## src/rtl/sev_seg_displays_scanner.sv

```systemverilog
`default_nettype none
// ============================================================================
// Module   : sev_seg_displays_scanner
// Brief    : Time-multiplexing scanner for a 4-digit seven-segment display.
//            One digit is driven per slot. Each slot begins with a blanking
//            interval that suppresses ghosting. All pin outputs are registered.
// Revision : 1.0 - initial release
// ============================================================================
module sev_seg_displays_scanner #(
  parameter int REFRESH_DIV    = 50000,
  parameter int BLANK_CYCLES   = 500,
  parameter bit SEG_ACTIVE_LOW = 1'b1,
  parameter bit SEL_ACTIVE_LOW = 1'b1
) (
  input  logic       clk,
  input  logic       rst,
  input  logic       en,
  input  logic [6:0] digit_0,
  input  logic [6:0] digit_1,
  input  logic [6:0] digit_2,
  input  logic [6:0] digit_3,
  input  logic [3:0] dots,
  output logic [6:0] segments_out,
  output logic       dot_out,
  output logic [3:0] digit_sel,
  output logic       scan_tick
);

  localparam int                 C_CNT_W    = (REFRESH_DIV > 1) ? $clog2(REFRESH_DIV) : 1;
  localparam logic [C_CNT_W-1:0] C_CNT_LAST = C_CNT_W'(REFRESH_DIV - 1);
  localparam logic [6:0]         C_SEG_OFF  = SEG_ACTIVE_LOW ? 7'h7F : 7'h00;
  localparam logic               C_DOT_OFF  = SEG_ACTIVE_LOW;
  localparam logic [3:0]         C_SEL_OFF  = SEL_ACTIVE_LOW ? 4'hF : 4'h0;

  logic               running_q, running_d;
  logic [1:0]         idx_q, idx_d;
  logic [C_CNT_W-1:0] cnt_q, cnt_d;
  logic [7:0]         pat_q, pat_d;     // {dot, segments g..a}, 1 = lit
  logic               w_load;
  logic [7:0]         w_pat_src;
  logic               w_in_blank;
  logic               w_show;
  logic [6:0]         w_seg_lit;
  logic               w_dot_lit;
  logic [3:0]         w_sel_lit;
  logic               w_tick;

  // Slot sequencing: start from slot 0 on enable, advance slots while running.
  always_comb begin
    running_d = running_q;
    idx_d     = idx_q;
    cnt_d     = cnt_q;
    w_load    = 1'b0;
    if (!running_q) begin
      if (en) begin
        running_d = 1'b1;
        idx_d     = 2'd0;
        cnt_d     = '0;
        w_load    = 1'b1;
      end
    end else if (!en) begin
      running_d = 1'b0;
      idx_d     = 2'd0;
      cnt_d     = '0;
    end else if (cnt_q != C_CNT_LAST) begin
      cnt_d = cnt_q + 1'b1;
    end else begin
      cnt_d  = '0;
      idx_d  = idx_q + 2'd1;
      w_load = 1'b1;
    end
  end

  // Select the pattern of the digit about to be shown; only captured on slot entry.
  always_comb begin
    case (idx_d)
      2'd0:    w_pat_src = {dots[0], digit_0};
      2'd1:    w_pat_src = {dots[1], digit_1};
      2'd2:    w_pat_src = {dots[2], digit_2};
      default: w_pat_src = {dots[3], digit_3};
    endcase
    pat_d = w_load ? w_pat_src : pat_q;
  end

  // Blanking window at the start of each slot; absent entirely when zero-length.
  if (BLANK_CYCLES == 0) begin : g_no_blank
    assign w_in_blank = 1'b0;
  end else begin : g_blank
    localparam logic [C_CNT_W-1:0] C_BLANK = C_CNT_W'(BLANK_CYCLES);
    assign w_in_blank = (cnt_d < C_BLANK);
  end

  // Output values derived from next state so the registered pins match the state
  // registers in the same cycle.
  always_comb begin
    w_show    = running_d && !w_in_blank;
    w_sel_lit = w_show ? (4'b0001 << idx_d) : 4'b0000;
    w_seg_lit = w_show ? pat_d[6:0] : 7'h00;
    w_dot_lit = w_show ? pat_d[7] : 1'b0;
    w_tick    = running_d && (idx_d == 2'd3) && (cnt_d == C_CNT_LAST);
  end

  // State and pin registers; async reset forces the inactive pin levels at once.
  always_ff @(posedge clk or posedge rst) begin
    if (rst) begin
      running_q    <= 1'b0;
      idx_q        <= 2'd0;
      cnt_q        <= '0;
      pat_q        <= 8'h00;
      segments_out <= C_SEG_OFF;
      dot_out      <= C_DOT_OFF;
      digit_sel    <= C_SEL_OFF;
      scan_tick    <= 1'b0;
    end else begin
      running_q    <= running_d;
      idx_q        <= idx_d;
      cnt_q        <= cnt_d;
      pat_q        <= pat_d;
      segments_out <= w_seg_lit ^ {7{SEG_ACTIVE_LOW}};
      dot_out      <= w_dot_lit ^ SEG_ACTIVE_LOW;
      digit_sel    <= w_sel_lit ^ {4{SEL_ACTIVE_LOW}};
      scan_tick    <= w_tick;
    end
  end

endmodule
`default_nettype wire

```

## config.mk

```make
export PLATFORM = ihp-sg13g2
export DESIGN_NAME = sev_seg_displays_scanner
export DESIGN_NICKNAME = d
export VERILOG_FILES = /design/src/rtl/sev_seg_displays_scanner.sv
export SDC_FILE = /design/constraint.sdc
export NUM_CORES = 1
export LEC_CHECK = 0
export BUFFER_PORTS_ARGS = -buffer_cell sg13g2_buf_2
export CAP_MARGIN = 20
export CORE_UTILIZATION = 61
export CTS_BUF_LIST = sg13g2_buf_4 sg13g2_buf_8
export DETAILED_ROUTE_END_ITERATION = 8
export GPL_TIMING_DRIVEN = 0
export PLACE_DENSITY = 0.95
export SKIP_CTS_REPAIR_TIMING = 1
export SLEW_MARGIN = 0
export SYNTH_ARGS = -nofsm -noshare
export SYNTH_HDL_FRONTEND = slang
export SYNTH_SLANG_ARGS = --single-unit
```

## constraint.sdc

```tcl
create_clock -name clk -period 4.2 [get_ports clk]
set_input_delay 0.42 -clock clk [delete_from_list [all_inputs] [get_ports clk]]
set_output_delay 0.42 -clock clk [all_outputs]
set_load 0.03 [all_outputs]
```

## ihp-sg13g2_excerpts/config.mk

```make
# From ihp-sg13g2/config.mk (excerpt)
# A value set with ?= is a default, which the design's own settings replace.
export DONT_USE_CELLS += \
sg13g2_lgcp_1 \
sg13g2_sighold \
sg13g2_slgcp_1 \
sg13g2_dfrbp_2
export CORE_MARGIN ?= 17.5
export PLACE_DENSITY ?= 0.65
export MIN_ROUTING_LAYER    ?= Metal2
export MAX_ROUTING_LAYER    ?= Metal5
```

## ihp-sg13g2_excerpts/tech.lef

```lef
# From ihp-sg13g2/lef/sg13g2_tech.lef (excerpt)
LAYER Metal1
  TYPE ROUTING ;
  DIRECTION HORIZONTAL ;
  PITCH 0.42 ;
  WIDTH 0.16 ;
END Metal1
LAYER Metal2
  TYPE ROUTING ;
  DIRECTION VERTICAL ;
  PITCH 0.48 ;
  WIDTH 0.20 ;
END Metal2
LAYER Metal3
  TYPE ROUTING ;
  DIRECTION HORIZONTAL ;
  PITCH 0.42 ;
  WIDTH 0.20 ;
END Metal3
LAYER Metal4
  TYPE ROUTING ;
  DIRECTION VERTICAL ;
  PITCH 0.48 ;
  WIDTH 0.20 ;
END Metal4
LAYER Metal5
  TYPE ROUTING ;
  DIRECTION HORIZONTAL ;
  PITCH 0.42 ;
  WIDTH 0.20 ;
END Metal5
# From ihp-sg13g2/lef/sg13g2_stdcell.lef (excerpt)
SITE CoreSite
  CLASS CORE ;
  SIZE 0.48 BY 3.78 ;
END CoreSite
```

## ihp-sg13g2_excerpts/setRC.tcl

```tcl
# From ihp-sg13g2/setRC.tcl (excerpt)
# kohm/um and pF/um, for estimates until the routed wires are extracted.
set_layer_rc -layer Metal2 -resistance 2.53519E-03 -capacitance 1.69121E-04
set_layer_rc -layer Metal3 -resistance 1.54329E-03 -capacitance 1.82832E-04
set_layer_rc -layer Metal4 -resistance 6.31424E-04 -capacitance 1.66454E-04
set_layer_rc -layer Metal5 -resistance 6.84051E-04 -capacitance 8.57431E-05
set_wire_rc -signal -resistance 2.07259E-03 -capacitance 1.73072E-04
set_wire_rc -clock -resistance 2.48603E-03 -capacitance 1.44812E-04
```

## ihp-sg13g2_excerpts/cells.lib

```liberty
/* An excerpt, not the whole library; the values are those that the flow read. It holds, for a
   selection of cell families, the type with the most total area after synthesis (run 1). Some cells
   of the worst setup path after synthesis (run 1) are included. Some of that path's arcs have their
   delay table, in full. Where several tables fit an arc's edges, the slowest sets its delay; tables
   that set no delay on this path are left out. Further tables are examples, with their first few
   index points only. Other cells, attributes and tables are omitted. */
/* ihp-sg13g2/lib/sg13g2_stdcell_typ_1p20V_25C.lib */
library (sg13g2_stdcell_typ_1p20V_25C) {
  delay_model : table_lookup;
  capacitive_load_unit (1,pf);
  leakage_power_unit : "1pW";
  time_unit : "1ns";
  voltage_unit : "1V";
  nom_temperature : 25;
  nom_voltage : 1.2;
  operating_conditions (sg13g2_stdcell_typ_1p20V_25C) {
    process : 1;
    temperature : 25;
    voltage : 1.2;
  }
  lu_table_template (TIMING_DELAY_7x7ds1) {
    variable_1 : input_net_transition;
    variable_2 : total_output_net_capacitance;
  }
  power_lut_template (passive_POWER_7x1ds1) {
    variable_1 : input_transition_time;
  }
  cell (sg13g2_a221oi_1) {
    area : 14.5152;
    pin (Y) {
      direction : "output";
      function : "!((A1*A2)+(B1*B2)+C1)";
      timing () {
        related_pin : "B2";
        timing_sense : negative_unate;
        timing_type : combinational;
        when : "(A1 * !A2 * B1 * !C1)";
        cell_fall (TIMING_DELAY_7x7ds1) {
          index_1 ("0.0186, 0.0966, 0.174, 0.3294, 0.6408, 1.263, 2.5074");
          index_2 ("0.001, 0.0234, 0.039, 0.0648, 0.108, 0.18, 0.3");
          values ( \
            "0.0498867, 0.144557, 0.208951, 0.315094, 0.492748, 0.787983, 1.27972", \
            "0.0800068, 0.18212, 0.247017, 0.353326, 0.530963, 0.826473, 1.31815", \
            "0.100425, 0.214726, 0.282057, 0.389489, 0.567224, 0.862767, 1.35506", \
            "0.129374, 0.268733, 0.343758, 0.457696, 0.638548, 0.934714, 1.42675", \
            "0.1694, 0.353987, 0.444873, 0.575019, 0.771857, 1.07811, 1.5724", \
            "0.220905, 0.479876, 0.597688, 0.762222, 0.994104, 1.3355, 1.85523", \
            "0.286116, 0.650508, 0.818112, 1.03769, 1.33628, 1.75066, 2.34459" \
          );
        }
      }
    }
    pin (A1) {
      direction : "input";
      capacitance : 0.00296655;
      rise_capacitance : 0.00294125;
      fall_capacitance : 0.00299185;
    }
    pin (A2) {
      direction : "input";
      capacitance : 0.00300247;
      rise_capacitance : 0.00305076;
      fall_capacitance : 0.00295419;
    }
    pin (B1) {
      direction : "input";
      capacitance : 0.00292453;
      rise_capacitance : 0.00291621;
      fall_capacitance : 0.00293285;
    }
    pin (B2) {
      direction : "input";
      capacitance : 0.00302059;
      rise_capacitance : 0.00308525;
      fall_capacitance : 0.00295594;
    }
    pin (C1) {
      direction : "input";
      capacitance : 0.0028559;
      rise_capacitance : 0.00293337;
      fall_capacitance : 0.00277843;
    }
  }
  cell (sg13g2_buf_4) {
    area : 14.5152;
    pin (X) {
      direction : "output";
      function : "A";
      timing () {
        related_pin : "A";
        timing_sense : positive_unate;
        timing_type : combinational;
        cell_fall (TIMING_DELAY_7x7ds1) {
          index_1 ("0.0186, 0.0966, 0.174, 0.3294, 0.6408, 1.263, 2.5074");
          index_2 ("0.001, 0.0936, 0.156, 0.2592, 0.432, 0.72, 1.2");
          values ( \
            "0.0624446, 0.126646, 0.162059, 0.219971, 0.3164, 0.47678, 0.744084", \
            "0.0998451, 0.165055, 0.200625, 0.258456, 0.354944, 0.515315, 0.782426", \
            "0.124525, 0.191821, 0.227359, 0.285247, 0.381483, 0.541902, 0.809068", \
            "0.159644, 0.231784, 0.267445, 0.325087, 0.421314, 0.581694, 0.848629", \
            "0.206049, 0.287523, 0.324136, 0.381138, 0.476863, 0.636349, 0.903047", \
            "0.260422, 0.356317, 0.393672, 0.451581, 0.546171, 0.704788, 0.970741", \
            "0.316414, 0.433542, 0.476436, 0.536923, 0.632485, 0.792146, 1.05667" \
          );
        }
      }
    }
    pin (A) {
      direction : "input";
      capacitance : 0.00370215;
      rise_capacitance : 0.0038592;
      fall_capacitance : 0.00354511;
    }
  }
  cell (sg13g2_dfrbpq_1) {
    area : 48.9888;
    cell_leakage_power : 510.516;
    pin (Q) {
      direction : "output";
      function : "IQ";
    }
    pin (CLK) {
      direction : "input";
      capacitance : 0.00276968;
      rise_capacitance : 0.00296935;
      fall_capacitance : 0.00253673;
      internal_power () {
        rise_power (passive_POWER_7x1ds1) {
          index_1 ("0.0186, 0.0966");
          values ( \
            "0.0110468, 0.0106605" \
          );
        }
      }
    }
    pin (D) {
      direction : "input";
      capacitance : 0.00141962;
      rise_capacitance : 0.00140953;
      fall_capacitance : 0.00142972;
    }
    pin (RESET_B) {
      direction : "input";
      capacitance : 0.00508666;
      rise_capacitance : 0.00509659;
      fall_capacitance : 0.00507838;
    }
    ff (IQ,IQN) {
      clear : "RESET_B'";
      clocked_on : "CLK";
      next_state : "D";
    }
  }
  cell (sg13g2_nand2_1) {
    area : 7.2576;
    cell_leakage_power : 81.2456;
    pin (Y) {
      direction : "output";
      function : "!(A*B)";
    }
    pin (A) {
      direction : "input";
      capacitance : 0.00288593;
      rise_capacitance : 0.00292764;
      fall_capacitance : 0.00284422;
    }
    pin (B) {
      direction : "input";
      capacitance : 0.00297812;
      rise_capacitance : 0.00309603;
      fall_capacitance : 0.0028602;
    }
  }
  cell (sg13g2_nor2_1) {
    area : 7.2576;
    cell_leakage_power : 82.9235;
    pin (Y) {
      direction : "output";
      function : "!(A+B)";
    }
    pin (A) {
      direction : "input";
      capacitance : 0.00304068;
      rise_capacitance : 0.00301218;
      fall_capacitance : 0.00306918;
    }
    pin (B) {
      direction : "input";
      capacitance : 0.00291906;
      rise_capacitance : 0.00299277;
      fall_capacitance : 0.00284534;
    }
  }
  cell (sg13g2_nor4_1) {
    area : 10.8864;
    pin (Y) {
      direction : "output";
      function : "!(A+B+C+D)";
      timing () {
        related_pin : "A";
        timing_sense : negative_unate;
        timing_type : combinational;
        cell_rise (TIMING_DELAY_7x7ds1) {
          index_1 ("0.0186, 0.0966, 0.174, 0.3294, 0.6408, 1.263, 2.5074");
          index_2 ("0.001, 0.0234, 0.039, 0.0648, 0.108, 0.18, 0.3");
          values ( \
            "0.11587, 0.382602, 0.56597, 0.868755, 1.37557, 2.22015, 3.62772", \
            "0.141161, 0.408673, 0.592505, 0.895954, 1.40331, 2.24826, 3.6561", \
            "0.158012, 0.427982, 0.612178, 0.915749, 1.42368, 2.26837, 3.67606", \
            "0.18102, 0.462158, 0.646941, 0.950795, 1.46273, 2.30383, 3.71338", \
            "0.208862, 0.519243, 0.710474, 1.01744, 1.52613, 2.37165, 3.78028", \
            "0.236476, 0.607658, 0.814623, 1.13724, 1.65633, 2.50466, 3.91235", \
            "0.267911, 0.735866, 0.97832, 1.33281, 1.88841, 2.76148, 4.1777" \
          );
        }
      }
    }
    pin (A) {
      direction : "input";
      capacitance : 0.00298675;
      rise_capacitance : 0.0029524;
      fall_capacitance : 0.00302109;
    }
    pin (B) {
      direction : "input";
      capacitance : 0.003003;
      rise_capacitance : 0.00299387;
      fall_capacitance : 0.00301212;
    }
    pin (C) {
      direction : "input";
      capacitance : 0.00297233;
      rise_capacitance : 0.00298617;
      fall_capacitance : 0.00295848;
    }
    pin (D) {
      direction : "input";
      capacitance : 0.00283259;
      rise_capacitance : 0.00292446;
      fall_capacitance : 0.00274073;
    }
  }
  cell (sg13g2_o21ai_1) {
    area : 9.072;
    cell_leakage_power : 126.64;
    pin (Y) {
      direction : "output";
      function : "!((A1+A2)*B1)";
    }
    pin (A1) {
      direction : "input";
      capacitance : 0.00337155;
      rise_capacitance : 0.00346418;
      fall_capacitance : 0.00327892;
    }
    pin (A2) {
      direction : "input";
      capacitance : 0.0033406;
      rise_capacitance : 0.00352754;
      fall_capacitance : 0.00315366;
    }
    pin (B1) {
      direction : "input";
      capacitance : 0.00320963;
      rise_capacitance : 0.00329962;
      fall_capacitance : 0.00311964;
    }
  }
}
```

== Word-level counts from Yosys, hierarchy flattened ==
Cells that the tools add are included.
W data, S select, Z words.

* $add $sub $neg: 2
* $lt $le $gt $ge: 1
* Eq/ne operators: 5
* Shifts and indexed selects: 1
* Multiplexer cells: 17
* Bitwise logic cells: 3
* Reduce and logical (&&, ||, !) cells: 5

{| class="wikitable"
|+ Operators with widths
! kind !! count
|-
| $mux W16 || 4
|-
| $pmux W8 S3 || 1
|-
| $add A16 B1 Y16 const B || 1
|-
| $eq A16 B16 Y1 const B || 1
|-
| $lt A16 B9 Y1 const B || 1
|-
| $ne A16 B16 Y1 const B || 1
|-
| $mux W2 || 4
|-
| $mux W8 || 1
|-
| $mux W7 || 1
|-
| $not A7 Y7 || 1
|-
| $mux W1 || 5
|-
| $eq A2 B2 Y1 const B || 2
|-
| $mux W4 || 1
|-
| $not A4 Y4 || 1
|-
| $shl A1 B2 Y4 const A || 1
|-
| $logic_and A1 B1 Y1 || 3
|-
| $add A2 B1 Y2 const B || 1
|-
| $eq A2 B1 Y1 const B || 1
|-
| $logic_not A2 Y1 || 1
|-
| $logic_not A1 Y1 || 1
|-
| $not A1 Y1 || 1
|}

* Bits in registers: 40
* Bits of input ports: 35
* Output and inout bits: 13

== Longest topological paths before layout ==
Gate-level depths: netlist (run 1).

* Depth after elaboration: 9
* Depth in mapped cells: 10
* Depth with buffers taken out: 7

== Worst setup path after synthesis (run 1) ==
Ideal clock, no wire load.

* Kind: input port to flip-flop
* From: in en
* To: reg segments_out[0]
* Arrival time: 1.514 ns
* Required time: 4.060 ns
* Setup slack: 2.546 ns
* Stages on the path: 9
* Buffers on the path: 2
* Cell sequence: buf_1 > nor2_1 > a21o_1 > a21o_1 > o21ai_1 > nor4_1 > a221oi_1 > buf_4 > nor4_1

* Cells in the longest elaborated chain, start to end: 7
* Elaborated cells on any way between the ends: 19
* Those cells by class: 1 x order compare; 2 x eq/ne; 12 x mux; 1 x bitwise; 3 x reduce/logical

{| class="wikitable"
|+ RTL lines
! what !! RTL line !! source
|-
| from (decl) || 17 || <nowiki>input logic en,</nowiki>
|-
| $mux W16 (on tied branches) || 55, 61 ||
|-
| $mux W16 * || 54 || <nowiki>if (!running_q) begin</nowiki>
|-
| net cnt_d[3] || 37 || <nowiki>logic [C_CNT_W-1:0] cnt_q, cnt_d;</nowiki>
|-
| $lt A16 B9 Y1 * || 90 || <nowiki>assign w_in_blank = (cnt_d < C_BLANK);</nowiki>
|-
| $logic_not A1 Y1 * || 96 || <nowiki>w_show = running_d && !w_in_blank;</nowiki>
|-
| $logic_and A1 B1 Y1 * || 96 ||
|-
| $mux W7 * || 98 || <nowiki>w_seg_lit = w_show ? pat_d[6:0] : 7'h00;</nowiki>
|-
| $not A7 Y7 (no line) * || -- ||
|-
| to (signal assigned) || 119 || <nowiki>segments_out <= w_seg_lit ^ {7{SEG_ACTIVE_LOW}};</nowiki>
|-
| to (decl) || 23 || <nowiki>output logic [6:0] segments_out,</nowiki>
|}

The timed path passes the listed nets; every way through them passes the cells marked *.

== Worst setup path after layout (run 1) ==
* From: reg cnt_q[0]
* To: reg segments_out[0]

* Cells in the longest elaborated chain, start to end: 9
* Elaborated cells on any way between the ends: 22
* Those cells by class: 1 x add/sub; 1 x order compare; 3 x eq/ne; 13 x mux; 1 x bitwise; 3 x reduce/logical

{| class="wikitable"
|+ RTL lines
! what !! RTL line !! source
|-
| from (decl) || 37 ||
|-
| from (signal assigned) || 117 || <nowiki>cnt_q <= cnt_d;</nowiki>
|-
| $add A16 B1 Y16 / $ne A16 B16 Y1 (equally long branches) || 66, 65 ||
|-
| $mux W16 / $mux W2 (equally long branches) || 65 || <nowiki>end else if (cnt_q != C_CNT_LAST) begin</nowiki>
|-
| $mux W16 / $mux W2 (equally long branches) || 61 || <nowiki>end else if (!en) begin</nowiki>
|-
| $mux W16 / $mux W2 (equally long branches) || 54 ||
|-
| $lt A16 B9 Y1 (tied with other cells) || 90 ||
|-
| $logic_not A1 Y1 / $pmux W8 S3 (equally long branches) || 96, 76 ||
|-
| $logic_and A1 B1 Y1 / $mux W8 (equally long branches) || 96, 82 ||
|-
| $mux W7 * || 98 ||
|-
| $not A7 Y7 (no line) * || -- ||
|}

Mark *: on every way between the ends. The rest lies on a longest branch, timed or not.

== Cells and area after synthesis (run 1), for the excerpt's cell types ==
{| class="wikitable"
|+ Cells by type
! library cell !! count !! area (um2)
|-
| dfrbpq_1 || 40 || 1959.6
|-
| nor2_1 || 31 || 225.0
|-
| nand2_1 || 25 || 181.4
|-
| o21ai_1 || 19 || 172.4
|-
| a221oi_1 || 10 || 145.2
|-
| nor4_1 || 12 || 130.6
|-
| buf_4 || 1 || 14.5
|-
| types not in the excerpt (21) || 124 || 1271.7
|-
| all cells || 262 || 4100.3
|}

== Slew, load and delay along the worst setup path after synthesis (run 1) ==
Ideal clock, no wire load.

* Kind: input port to flip-flop
* Input arrival: 0.4200 ns

{| class="wikitable"
|+ Arc by arc
! library cell !! timing arc !! edge in and out !! slew at the input (ns) !! output load (pF) !! arc delay (ns) !! arrival at the output (ns)
|-
| buf_1 || A to X || fall to fall || 0.0000 || 0.0281 || 0.1103 || 0.5303
|-
| nor2_1 || B to Y || fall to rise || 0.0938 || 0.0201 || 0.1808 || 0.7111
|-
| a21o_1 || B1 to X || rise to rise || 0.1852 || 0.0028 || 0.1162 || 0.8273
|-
| a21o_1 || A2 to X || rise to rise || 0.0324 || 0.0049 || 0.1028 || 0.9301
|-
| o21ai_1 || A1 to Y || rise to fall || 0.0365 || 0.0030 || 0.0612 || 0.9914
|-
| nor4_1 || A to Y || fall to rise || 0.0436 || 0.0031 || 0.1488 || 1.1402
|-
| a221oi_1 || B2 to Y || rise to fall || 0.1218 || 0.0096 || 0.1272 || 1.2674
|-
| buf_4 || A to X || fall to fall || 0.1075 || 0.0300 || 0.1238 || 1.3912
|-
| nor4_1 || B to Y || fall to rise || 0.0401 || 0.0014 || 0.1228 || 1.5140
|}

* Arrival time: 1.5140 ns
* Required time: 4.0599 ns
* Setup slack: 2.5459 ns

==> results by group, run 1 <==
Outcome
  • Status: complete, no violations

Logic synthesis
  • Most frequent cell after synthesis: dfrbpq_1
  • Ys flop type: dfrbpq_1
  • Mapped Nets: 297
  • Cell taking the most area after synthesis: dfrbpq_1
  • Syn Area/Cell: 15.7 sq um
  • Syn Inst Count: 262
  • Register area share after synthesis: roughly 48%
  • Top cells by area, synth: dfrbpq_1 48%, nor2_1 5.5%, nand2_1 4.4%
  • Yosys reg bits: 40
  • Post-synth top cells: 40 x dfrbpq_1, 31 x nor2_1, 25 x nand2_1
  • Post-synth top area share: 47.8%
  • Synth cell types: 28
  • Cell area after synthesis: a little over 4000 sq um
  • Synth warn: 1

Floorplanning
  • Tapcells: 0
  • Die Wd: 117 microns
  • Core region area: around 6500 sq um
  • Rows: 21
  • Initial Util: 63.3%
  • Die area: 13,700 sq um
  • I/O pin count: 48
  • Die Ht: 117 microns

STA
  • Max-fanout violation count: 0
  • Final setup vio count: 0
  • Max transition margin: 78.8%
  • Fmax: 0.413 GHz
  • Minimum clock period: 2.42 ns
  • Skew final: 0.00462 ns
  • Sum Neg Setup Slack: 0 ns
  • WHS: around 0.29 ns
  • Measured slew at the worst slew-check pin: 0.533 ns
  • Final hold vios: 0
  • Unrepaired setup endpoints after global routing: false
  • Final Max Slew Viols: 0
  • Final period util: 57.7%

Cells and area
  • Diodes inserted: 0
  • # fillers: slightly above 300
  • Nets: between 300 and 400
  • Area of the multi-input gates: 1900 sq um
  • Register area: 1960 sq um
  • Share of post-route cells with drive strength above 1: 17.6%
  • Area growth from synthesis to layout: 16.8%

Drt
  • First DRT Iteration DRCs: between 200 and 250
  • Post-DRT Antenna Nets: 0
  • Final WL: 8840 microns
  • Via-per-instance ratio: 6.55
  • Post-detailed-route wirelength per cell: 26.3 microns
  • Routed vias: 2,202
  • DRC: 0
  • Drt pass-1 iters: 4

Clocking
  • Clock-pin slew on the worst setup and hold paths: 0.04 ns
  • CTS tree: built
  • Clk buf depth: 2
  • H-tree Lvls: 3
  • Clock Latency Late Sink: around 0.23 ns
  • CTS Sinks: 40
  • Clock root cell: buf_4
  • Num CTS Buffers: 9

Global routing
  • GRT overflow: 0
  • Vias in the first global route: 2,093
  • Tot GR Track Use: 9.22%
  • Global-route wire length before repair: 13,800 microns
  • Initial antenna violation count: 0
  • Maximum number of pins on one net before global-route repair: 9

Power and ir drop
  • Seq pwr share: 71.0%
  • P_leak: 129 nW
  • Logic pwr share: 7.6%
  • Internal power: between 0.6 and 0.7 mW
  • Switching power total: 0.119 mW
  • Sw Ratio: between 10% and 20%
  • Pwr/cell area: around 160 nW/um^2
  • Worst IR Drop VDD: 1110 uV
  • Clock Power Share: 21.4%

Flow run
  • Max-cap violation count: 0

Place
  • Final HPWL DP: 6940 microns
  • GPL Wtd Cong: 0.522
  • Port-buffer cells: 47

Worst setup path
  • Startpoint Class: flop
  • Critical path launch point: cnt_q[0]
  • Critical Path End Type: flop
  • Crit-path leading delay family: simple AND/OR/NAND/NOR gates
  • RR Startpoint: cnt_q[0]
  • Crit path cell chain: buf_8, buf_1, nand4_1, nor3_1, nor2_1, a221oi_1, nand2_1, a221oi_1, buf_4, buf_1, nor4_1
  • Worst path arrival time: 2.53 ns
  • WP data required: 4.30 ns
  • Worst-path cell with the longest stage delay: nor3_1
  • Crit-path max cell delay: 0.46 ns
  • Crit-path max FO: 8
  • CP Buf/Inv Count: 4
  • Setup Crit Path Kind: reg2reg

Hold path
  • Hold Path Class: in2reg
  • Hold Crit Start: en
-- path summary, 6_finish.rpt --
| check | to | slack [ns] | cells past startpoint |
|---|---|---|---|
| min | running_q | 0.29 | 1 |
| min in group asynchronous | running_q | 0.73 | 4 |
| max | segments_out[0] | 1.78 | 11 |
| min reg2reg | pat_q[5] | 0.33 | 2 |
| max reg2reg | segments_out[0] | 1.78 | 11 |
| max in group asynchronous | pat_q[5] | 3.12 | 5 |
-- cell type report --
class                   count  share of cell area (%)
repair buffers             65                    11.6
plain buffers              12                    2.31
inverters                  24                    2.73
flip-flops and latches     40                    40.9
multi-input cells         186                    39.7
clock buffers               9                    2.73
-- power groups by stage --
stage	sequential [mW]	clock [mW]	combinational, mW
2_1_floorplan	0.537	0	0.0319
3_3_place_gp	0.538	0	0.0500
3_5_place_dp	0.538	0	0.0563
4_1_cts	0.532	0.164	0.0565
5_1_grt	0.532	0.180	0.0627
6_report	0.532	0.160	0.0572
-- per-layer routing --
metal / wire, microns / part of all wire [%] / vias to the layer above / global-route usage (%)
Metal1: - / - / 1104 / -
Metal2: 4630 / 52 / 987 / 25.7
Metal3: 3510 / 40 / 111 / 12.5
Metal4: 703 / 8.0 / 0 / 0.521
Metal5: 0 / 0 / - / 0
-- state kept, by name, indices dropped and copies added (netlist names) --
signal,cells
pat_q,8
scan_tick,1
cnt_q,16
idx_q,2
segments_out,7
digit_sel,4
dot_out,1
running_q,1
-- placed cells by master, fill, tap and decap left out, types with 5 or more instances in the layout --
cell / n
dfrbpq_1: 40
buf_4: 10
a22oi_1: 6
o21ai_1: 19
mux2_1: 7
xnor2_1: 6
buf_1: 28
nand4_1: 7
a221oi_1: 10
xor2_1: 5
buf_2: 47
nand3_1: 5
inv_1: 24
nand2_1: 25
a21oi_1: 11
nor4_1: 12
nor2_1: 31
a21o_1: 11
nor3_1: 10
-- logic make-up (layout without fill, tap and decap cells) --
group | after synthesis | in the layout | synth area share, %
AND/OR/NAND/NOR | 111 | 111 | 24.2
AO/OA/AOI/OAI | 57 | 57 | 15.2
flip-flops | 40 | 40 | 47.8
buffers and inverters | 36 | 110 | 5.89
XOR/XNOR | 11 | 11 | 3.89
multiplexers | 7 | 7 | 3.10
-- metrics by stage --
| stage | util [%] | instance area [sq um] | power, mW | instances | setup slack [ns] |
|---|---|---|---|---|---|
| final | 73.9 | 4790 | 0.749 | 336 | 1.78 |
| after global routing | 73.9 | 4790 | 0.775 | 336 | 1.55 |
| after CTS | 73.9 | 4790 | 0.753 | 336 | 1.81 |
| after detailed placement | 71.9 | 4660 | 0.594 | 327 | 1.83 |
| after global placement | 69.9 | 4530 | 0.588 | 309 | 2.16 |
| after floorplan | - | 4100 | 0.569 | 262 | 2.55 |
-- worst reg2reg max path, stage delays in order, from the launching register on --
cell	delay, ns
dfrbpq_1	0.19
buf_8	0.07
buf_1	0.14
nand4_1	0.36
nor3_1	0.46
nor2_1	0.12
a221oi_1	0.17
nand2_1	0.10
a221oi_1	0.23
buf_4	0.20
buf_1	0.18
nor4_1	0.09
No activity file was read; power rests on OpenSTA's default activity.
==> run 2, diff against run 1 <==
- CORE_UTILIZATION: 61 -> 51
- PLACE_DENSITY: 0.95 -> 0.89
- clock period: 4.2 -> 1.95 ns (I/O delays scaled with it)
==> run 2 against run 1 <==
Against the previous run: critical endpoint is now segments_out[1]; worst setup slack worse by 1.7 ns; utilization is 10 points lower; highest routed layer is now Metal5; die area rose by 14%; largest cell class unchanged; design area grew 3.5%.
==> results by group, run 2 (synthesized netlist as in run 1, its figures left out) <==
Drt
  • First DRT Iteration DRCs: 169
  • Post-DRT Antenna Nets: 0
  • Drt pass-1 iters: 4
  • Routed vias: around 2,200
  • DRC: 0
  • Post-detailed-route wirelength per cell: 25.3 microns
  • Via-per-instance ratio: 6.35
  • Final WL: 8800 microns

Cells and area
  • Top flop regs: cnt_q: 16 flops, pat_q: 8 flops, segments_out: 7 flops
  • Share of post-route cells with drive strength above 1: 21.3%
  • Reg with most FFs: cnt_q
  • Commonest cells after routing, fill and taps aside: 52 x buf_2, 40 x dfrbpq_1, 33 x buf_1
  • Diodes inserted: 0
  • Largest register FFs: 16
  • Commonest non-fill, non-tap cell in the layout: buf_2
  • Nets: 385
  • Area growth from synthesis to layout: 20.9%

Worst setup path
  • Critical Path End Type: flop
  • Crit-path max FO: 8
  • R2R cell count: 11
  • Worst path arrival time: approximately 1.9 ns
  • Worst-path cell with the longest stage delay: and2_1
  • Crit path cell chain: buf_1, buf_2, and2_1, a21o_1, a21o_1, o21ai_1, nor4_2, a221oi_1, buf_4, buf_2, nor4_1
  • WP data required: 2.03 ns
  • Worst flop-to-flop path endpoint: segments_out[1]
  • Startpoint Class: flop
  • Slack of the worst reg-to-reg path: 0.11 ns
  • RR Startpoint: running_q
  • Crit-path max cell delay: 0.20 ns
  • Setup Crit Path Kind: reg2reg

Flow run
  • Max-cap violation count: 0

Power and ir drop
  • Pwr/cell area: 324 nW/um^2
  • Tot Pwr: about 1.6 mW
  • P_leak: ~200 nW
  • Worst IR Drop VDD: 7120 uV

STA
  • Fmax: roughly 0.54 GHz
  • Sum Neg Setup Slack: 0 ns
  • Final setup vio count: 0
  • Max transition margin: 82.7%
  • Final hold vios: 0
  • Minimum clock period: 1.84 ns
  • Final period util: 94.3%
  • Skew final: between 0.004 and 0.005 ns
  • Measured slew at the worst slew-check pin: 0.433 ns
  • Max-fanout violation count: 0
  • Final Max Slew Viols: 0

Floorplanning
  • Core region area: 7760 sq um
  • Die Ht: between 100 and 150 microns
  • Tapcells: 0
  • Initial Util: 52.8%
  • Die Wd: roughly 120 microns
  • I/O pin count: 48
  • Die area: between 15,000 and 20,000 sq um
  • Rows: 23

Hold path
  • Hold Crit Start: en
  • WHS Endpoint: running_q
  • Hold Path Class: in2reg
  • WHS Path Cells: 1

Global routing
  • Maximum number of pins on one net before global-route repair: 9
  • Initial antenna violation count: 0
  • Vias in the first global route: 2,133
  • Global-route wire length before repair: 13,500 microns
  • GRT overflow: 0
  • Tot GR Track Use: 7.79%

Clocking
  • CTS Sinks: 40
  • Clk buf depth: 2
  • CTS tree: built
  • Clock-pin slew on the worst setup and hold paths: 0.04 ns
  • H-tree Lvls: 3
  • Clock Latency Late Sink: between 0.2 and 0.25 ns
  • Num CTS Buffers: 9
  • Clock root cell: buf_4

Outcome
  • Status: complete, no violations

Place
  • Port-buffer cells: 47
  • Final HPWL DP: 6720 microns
  • GPL Wtd Cong: 0.463
## run 2: critical path: cells and delay by family (launching register included)
family	cells	cell delay, ns
simple gates	3	0.55
flops	1	0.18
compound gates	4	0.49
buf+inv	4	0.46
## run 2: where the power goes
| group | switching (mW) | total [mW] | internal, mW |
|---|---|---|---|
| clock | 0.168 | 0.337 | 0.169 |
| sequential | 0.00850 | 1.15 | 1.14 |
| combinational | 0.0707 | 0.125 | 0.0542 |
| total | 0.247 | 1.61 | 1.36 |
## run 2: metrics by stage
stage	utilization, %	area [sq um]	hold slack, ns	worst slack (ns)	cells
finish	63.9	4960	0.0761	0.112	348
global route	63.9	4960	0.0565	-0.0324	348
CTS	61.6	4780	0.0724	-0.412	335
detailed placement	59.9	4650	0.309	-0.407	326
global placement	58.3	4530	0.307	-0.00116	309
floorplan	-	4100	0.227	0.338	262
## run 2: layer usage
layer   track usage, %  part of all wire [%]  wire length, microns  vias to the layer above
Metal5               0                 0.068                     6                        -
Metal4               0                   7.0                   614                        2
Metal3            10.5                    38                  3380                       95
Metal2            22.2                    55                  4800                      985
Metal1               -                     -                     -                     1128
## run 2: how the worst max path moves through the flow
stage,start,endpoint,slack (ns),cells after the start
finish,running_q,segments_out[1],0.11,11
global route,running_q,segments_out[2],-0.03,11
CTS,cnt_q[0],segments_out[1],-0.41,11
detailed placement,cnt_q[0],segments_out[1],-0.41,11
global placement,cnt_q[0],segments_out[2],-0.001,9
floorplan,cnt_q[0],segments_out[0],0.34,9
## run 2: layout make-up
cell class | count | area [sq um]
fillers | 405 | 2810
flip-flops and latches | 40 | 1960
multi-input cells | 186 | 1960
repair buffers | 78 | 675
clock buffers | 9 | 131
inverters | 24 | 131
plain buffers | 11 | 103
==> run 3, diff against run 2 <==
- PLACE_DENSITY: 0.89 -> 0.79
==> run 3 against run 2 <==
Against the previous run: routed wire length shrank 3.2%; total power grew 0.37%; final cell count shrank 1.7%; global-route usage shrank 0.19 points; flip-flop and latch count is the same; clock-buffer cell count is the same; non-clock buffer count shrank 6; clock power grew 2%; sequential share of layout area grew 0.39 points; clock skew grew 0.0020 ns; sequential power is essentially flat.
==> results by group, run 3 (synthesized netlist as in run 1, its figures left out) <==
Cells and area
  • Diodes inserted: 0
  • Top flop regs: cnt_q: 16 flops, pat_q: 8 flops, segments_out: 7 flops
  • Share of post-route cells with drive strength above 1: 21.3%
  • Largest register FFs: 16
  • Area growth from synthesis to layout: 19.7%
  • Reg with most FFs: cnt_q
  • Commonest cells after routing, fill and taps aside: 52 x buf_2, 40 x dfrbpq_1, 30 x nor2_1
  • # fillers: 404
  • Nets: about 380
  • Commonest non-fill, non-tap cell in the layout: buf_2

STA
  • Final Max Slew Viols: 0
  • Setup WS post-layout: 0.0786 ns
  • Final hold vios: 0
  • Measured slew at the worst slew-check pin: 0.466 ns
  • Sum Neg Setup Slack: 0 ns
  • Final setup vio count: 0
  • Max transition margin: roughly 81%
  • Max-fanout violation count: 0
  • Fmax: about 0.53 GHz
  • Final period util: 96.0%
  • Minimum clock period: 1.87 ns
  • Skew final: 0.00611 ns

Clocking
  • CTS Sinks: 40
  • H-tree Lvls: 3
  • Clk buf depth: 2
  • Num CTS Buffers: 9
  • Clock-pin slew on the worst setup and hold paths: roughly 0.040 ns
  • Clock root cell: buf_4
  • CTS tree: built
  • Clock Latency Late Sink: 0.22 ns

Place
  • Port-buffer cells: 47
  • Final HPWL DP: around 6600 microns
  • DP Worst Slack: -0.329 ns
  • GPL Wtd Cong: 0.496

Global routing
  • Vias in the first global route: about 2,100
  • Global-route wire length before repair: 13,200 microns
  • Maximum number of pins on one net before global-route repair: 9
  • GRT overflow: 0
  • Initial antenna violation count: 0
  • Tot GR Track Use: under 10%

Floorplanning
  • Die Wd: 125 microns
  • Die Ht: 125 microns
  • Initial Util: a little over half
  • I/O pin count: 48
  • Rows: 23
  • Core region area: 7760 sq um
  • Tapcells: 0
  • Die area: 15,500 sq um

Power and ir drop
  • P_leak: 201 nW
  • Clock Power Share: 21.4%
  • Sw Ratio: 15.7%
  • Switching power total: 0.254 mW
  • Internal power: approximately 1.4 mW
  • Worst IR Drop VDD: 2730 uV
  • Seq pwr share: 71.0%
  • Pwr/cell area: 329 nW/um^2
  • Logic pwr share: 7.6%

Worst setup path
  • Setup Crit Path Kind: reg2reg
  • Critical Path End Type: flop
  • Worst path arrival time: 1.95 ns
  • Startpoint Class: flop
  • Crit-path max FO: 8
  • WP data required: 2.03 ns

Drt
  • Post-DRT Antenna Nets: 0
  • Metal2 Wirelength: 4270 microns
  • Routed vias: 2,160
  • Post-detailed-route wirelength per cell: around 25 microns
  • WL Metal4: between 200 and 300 microns
  • DRC: 0
  • First DRT Iteration DRCs: 139
  • Final WL: 8520 microns
  • Via-per-instance ratio: approximately 6.3
  • Metal3 wire length: 3960 microns
  • Drt pass-1 iters: 4

Outcome
  • Status: complete, no violations

Hold path
  • Hold Path Class: in2reg

Flow run
  • Max-cap violation count: 0
run 3: path summary, 6_finish.rpt:
check | start | end | slack (ns) | cells past startpoint
max in group asynchronous | rst | digit_sel[2] | 0.99 | 5
hold reg to reg | pat_q[3] | pat_q[3] | 0.33 | 2
hold / removal | en | running_q | 0.07 | 1
setup reg to reg | cnt_q[0] | segments_out[1] | 0.08 | 14
setup / recovery | cnt_q[0] | segments_out[1] | 0.08 | 14
min in group asynchronous | rst | cnt_q[8] | 0.43 | 3
run 3: routing by layer:
layer | GRT usage, % | part of all wire (%)
Metal5 | 0 | 0
Metal3 | 12.3 | 46
Metal4 | 0 | 3.4
Metal2 | 18.9 | 50
run 3: critical path: stages (launching register included):
cell	delay (ns)
dfrbpq_1	0.20
buf_8	0.08
buf_2	0.11
nand4_1	0.11
buf_4	0.12
nor3_2	0.13
nand4_1	0.13
buf_4	0.12
buf_1	0.08
nor2_1	0.08
or3_1	0.10
a221oi_1	0.10
buf_4	0.12
buf_2	0.12
nor4_1	0.14
run 3: power by group through the flow:
stage	sequential, mW	combinational, mW	clock (mW)
2_1_floorplan	1.16	0.0688	0
3_3_place_gp	1.16	0.109	0
3_5_place_dp	1.16	0.119	0
4_1_cts	1.14	0.120	0.355
5_1_grt	1.15	0.137	0.385
6_report	1.15	0.123	0.345
run 3: final cells by class:
type,count,area [sq um],area share [%]
clock buffers,9,131,2.66
repair buffers,72,631,12.9
multi-input cells,186,1950,39.8
flip-flops and latches,40,1960,39.9
plain buffers,11,103,2.11
inverters,24,131,2.66
run 3: through the flow:
step / std cells / total power [mW] / utilization, % / hold slack (ns) / instance area [sq um]
3_5_place_dp: 326 / 1.28 / 59.9 / 0.298 / 4650
3_3_place_gp: 309 / 1.27 / 58.3 / 0.300 / 4530
5_1_grt: 342 / 1.67 / 63.2 / 0.0410 / 4910
6_report: 342 / 1.61 / 63.2 / 0.0658 / 4910
2_1_floorplan: 262 / 1.23 / - / 0.227 / 4100
4_1_cts: 335 / 1.62 / 61.6 / 0.0552 / 4780
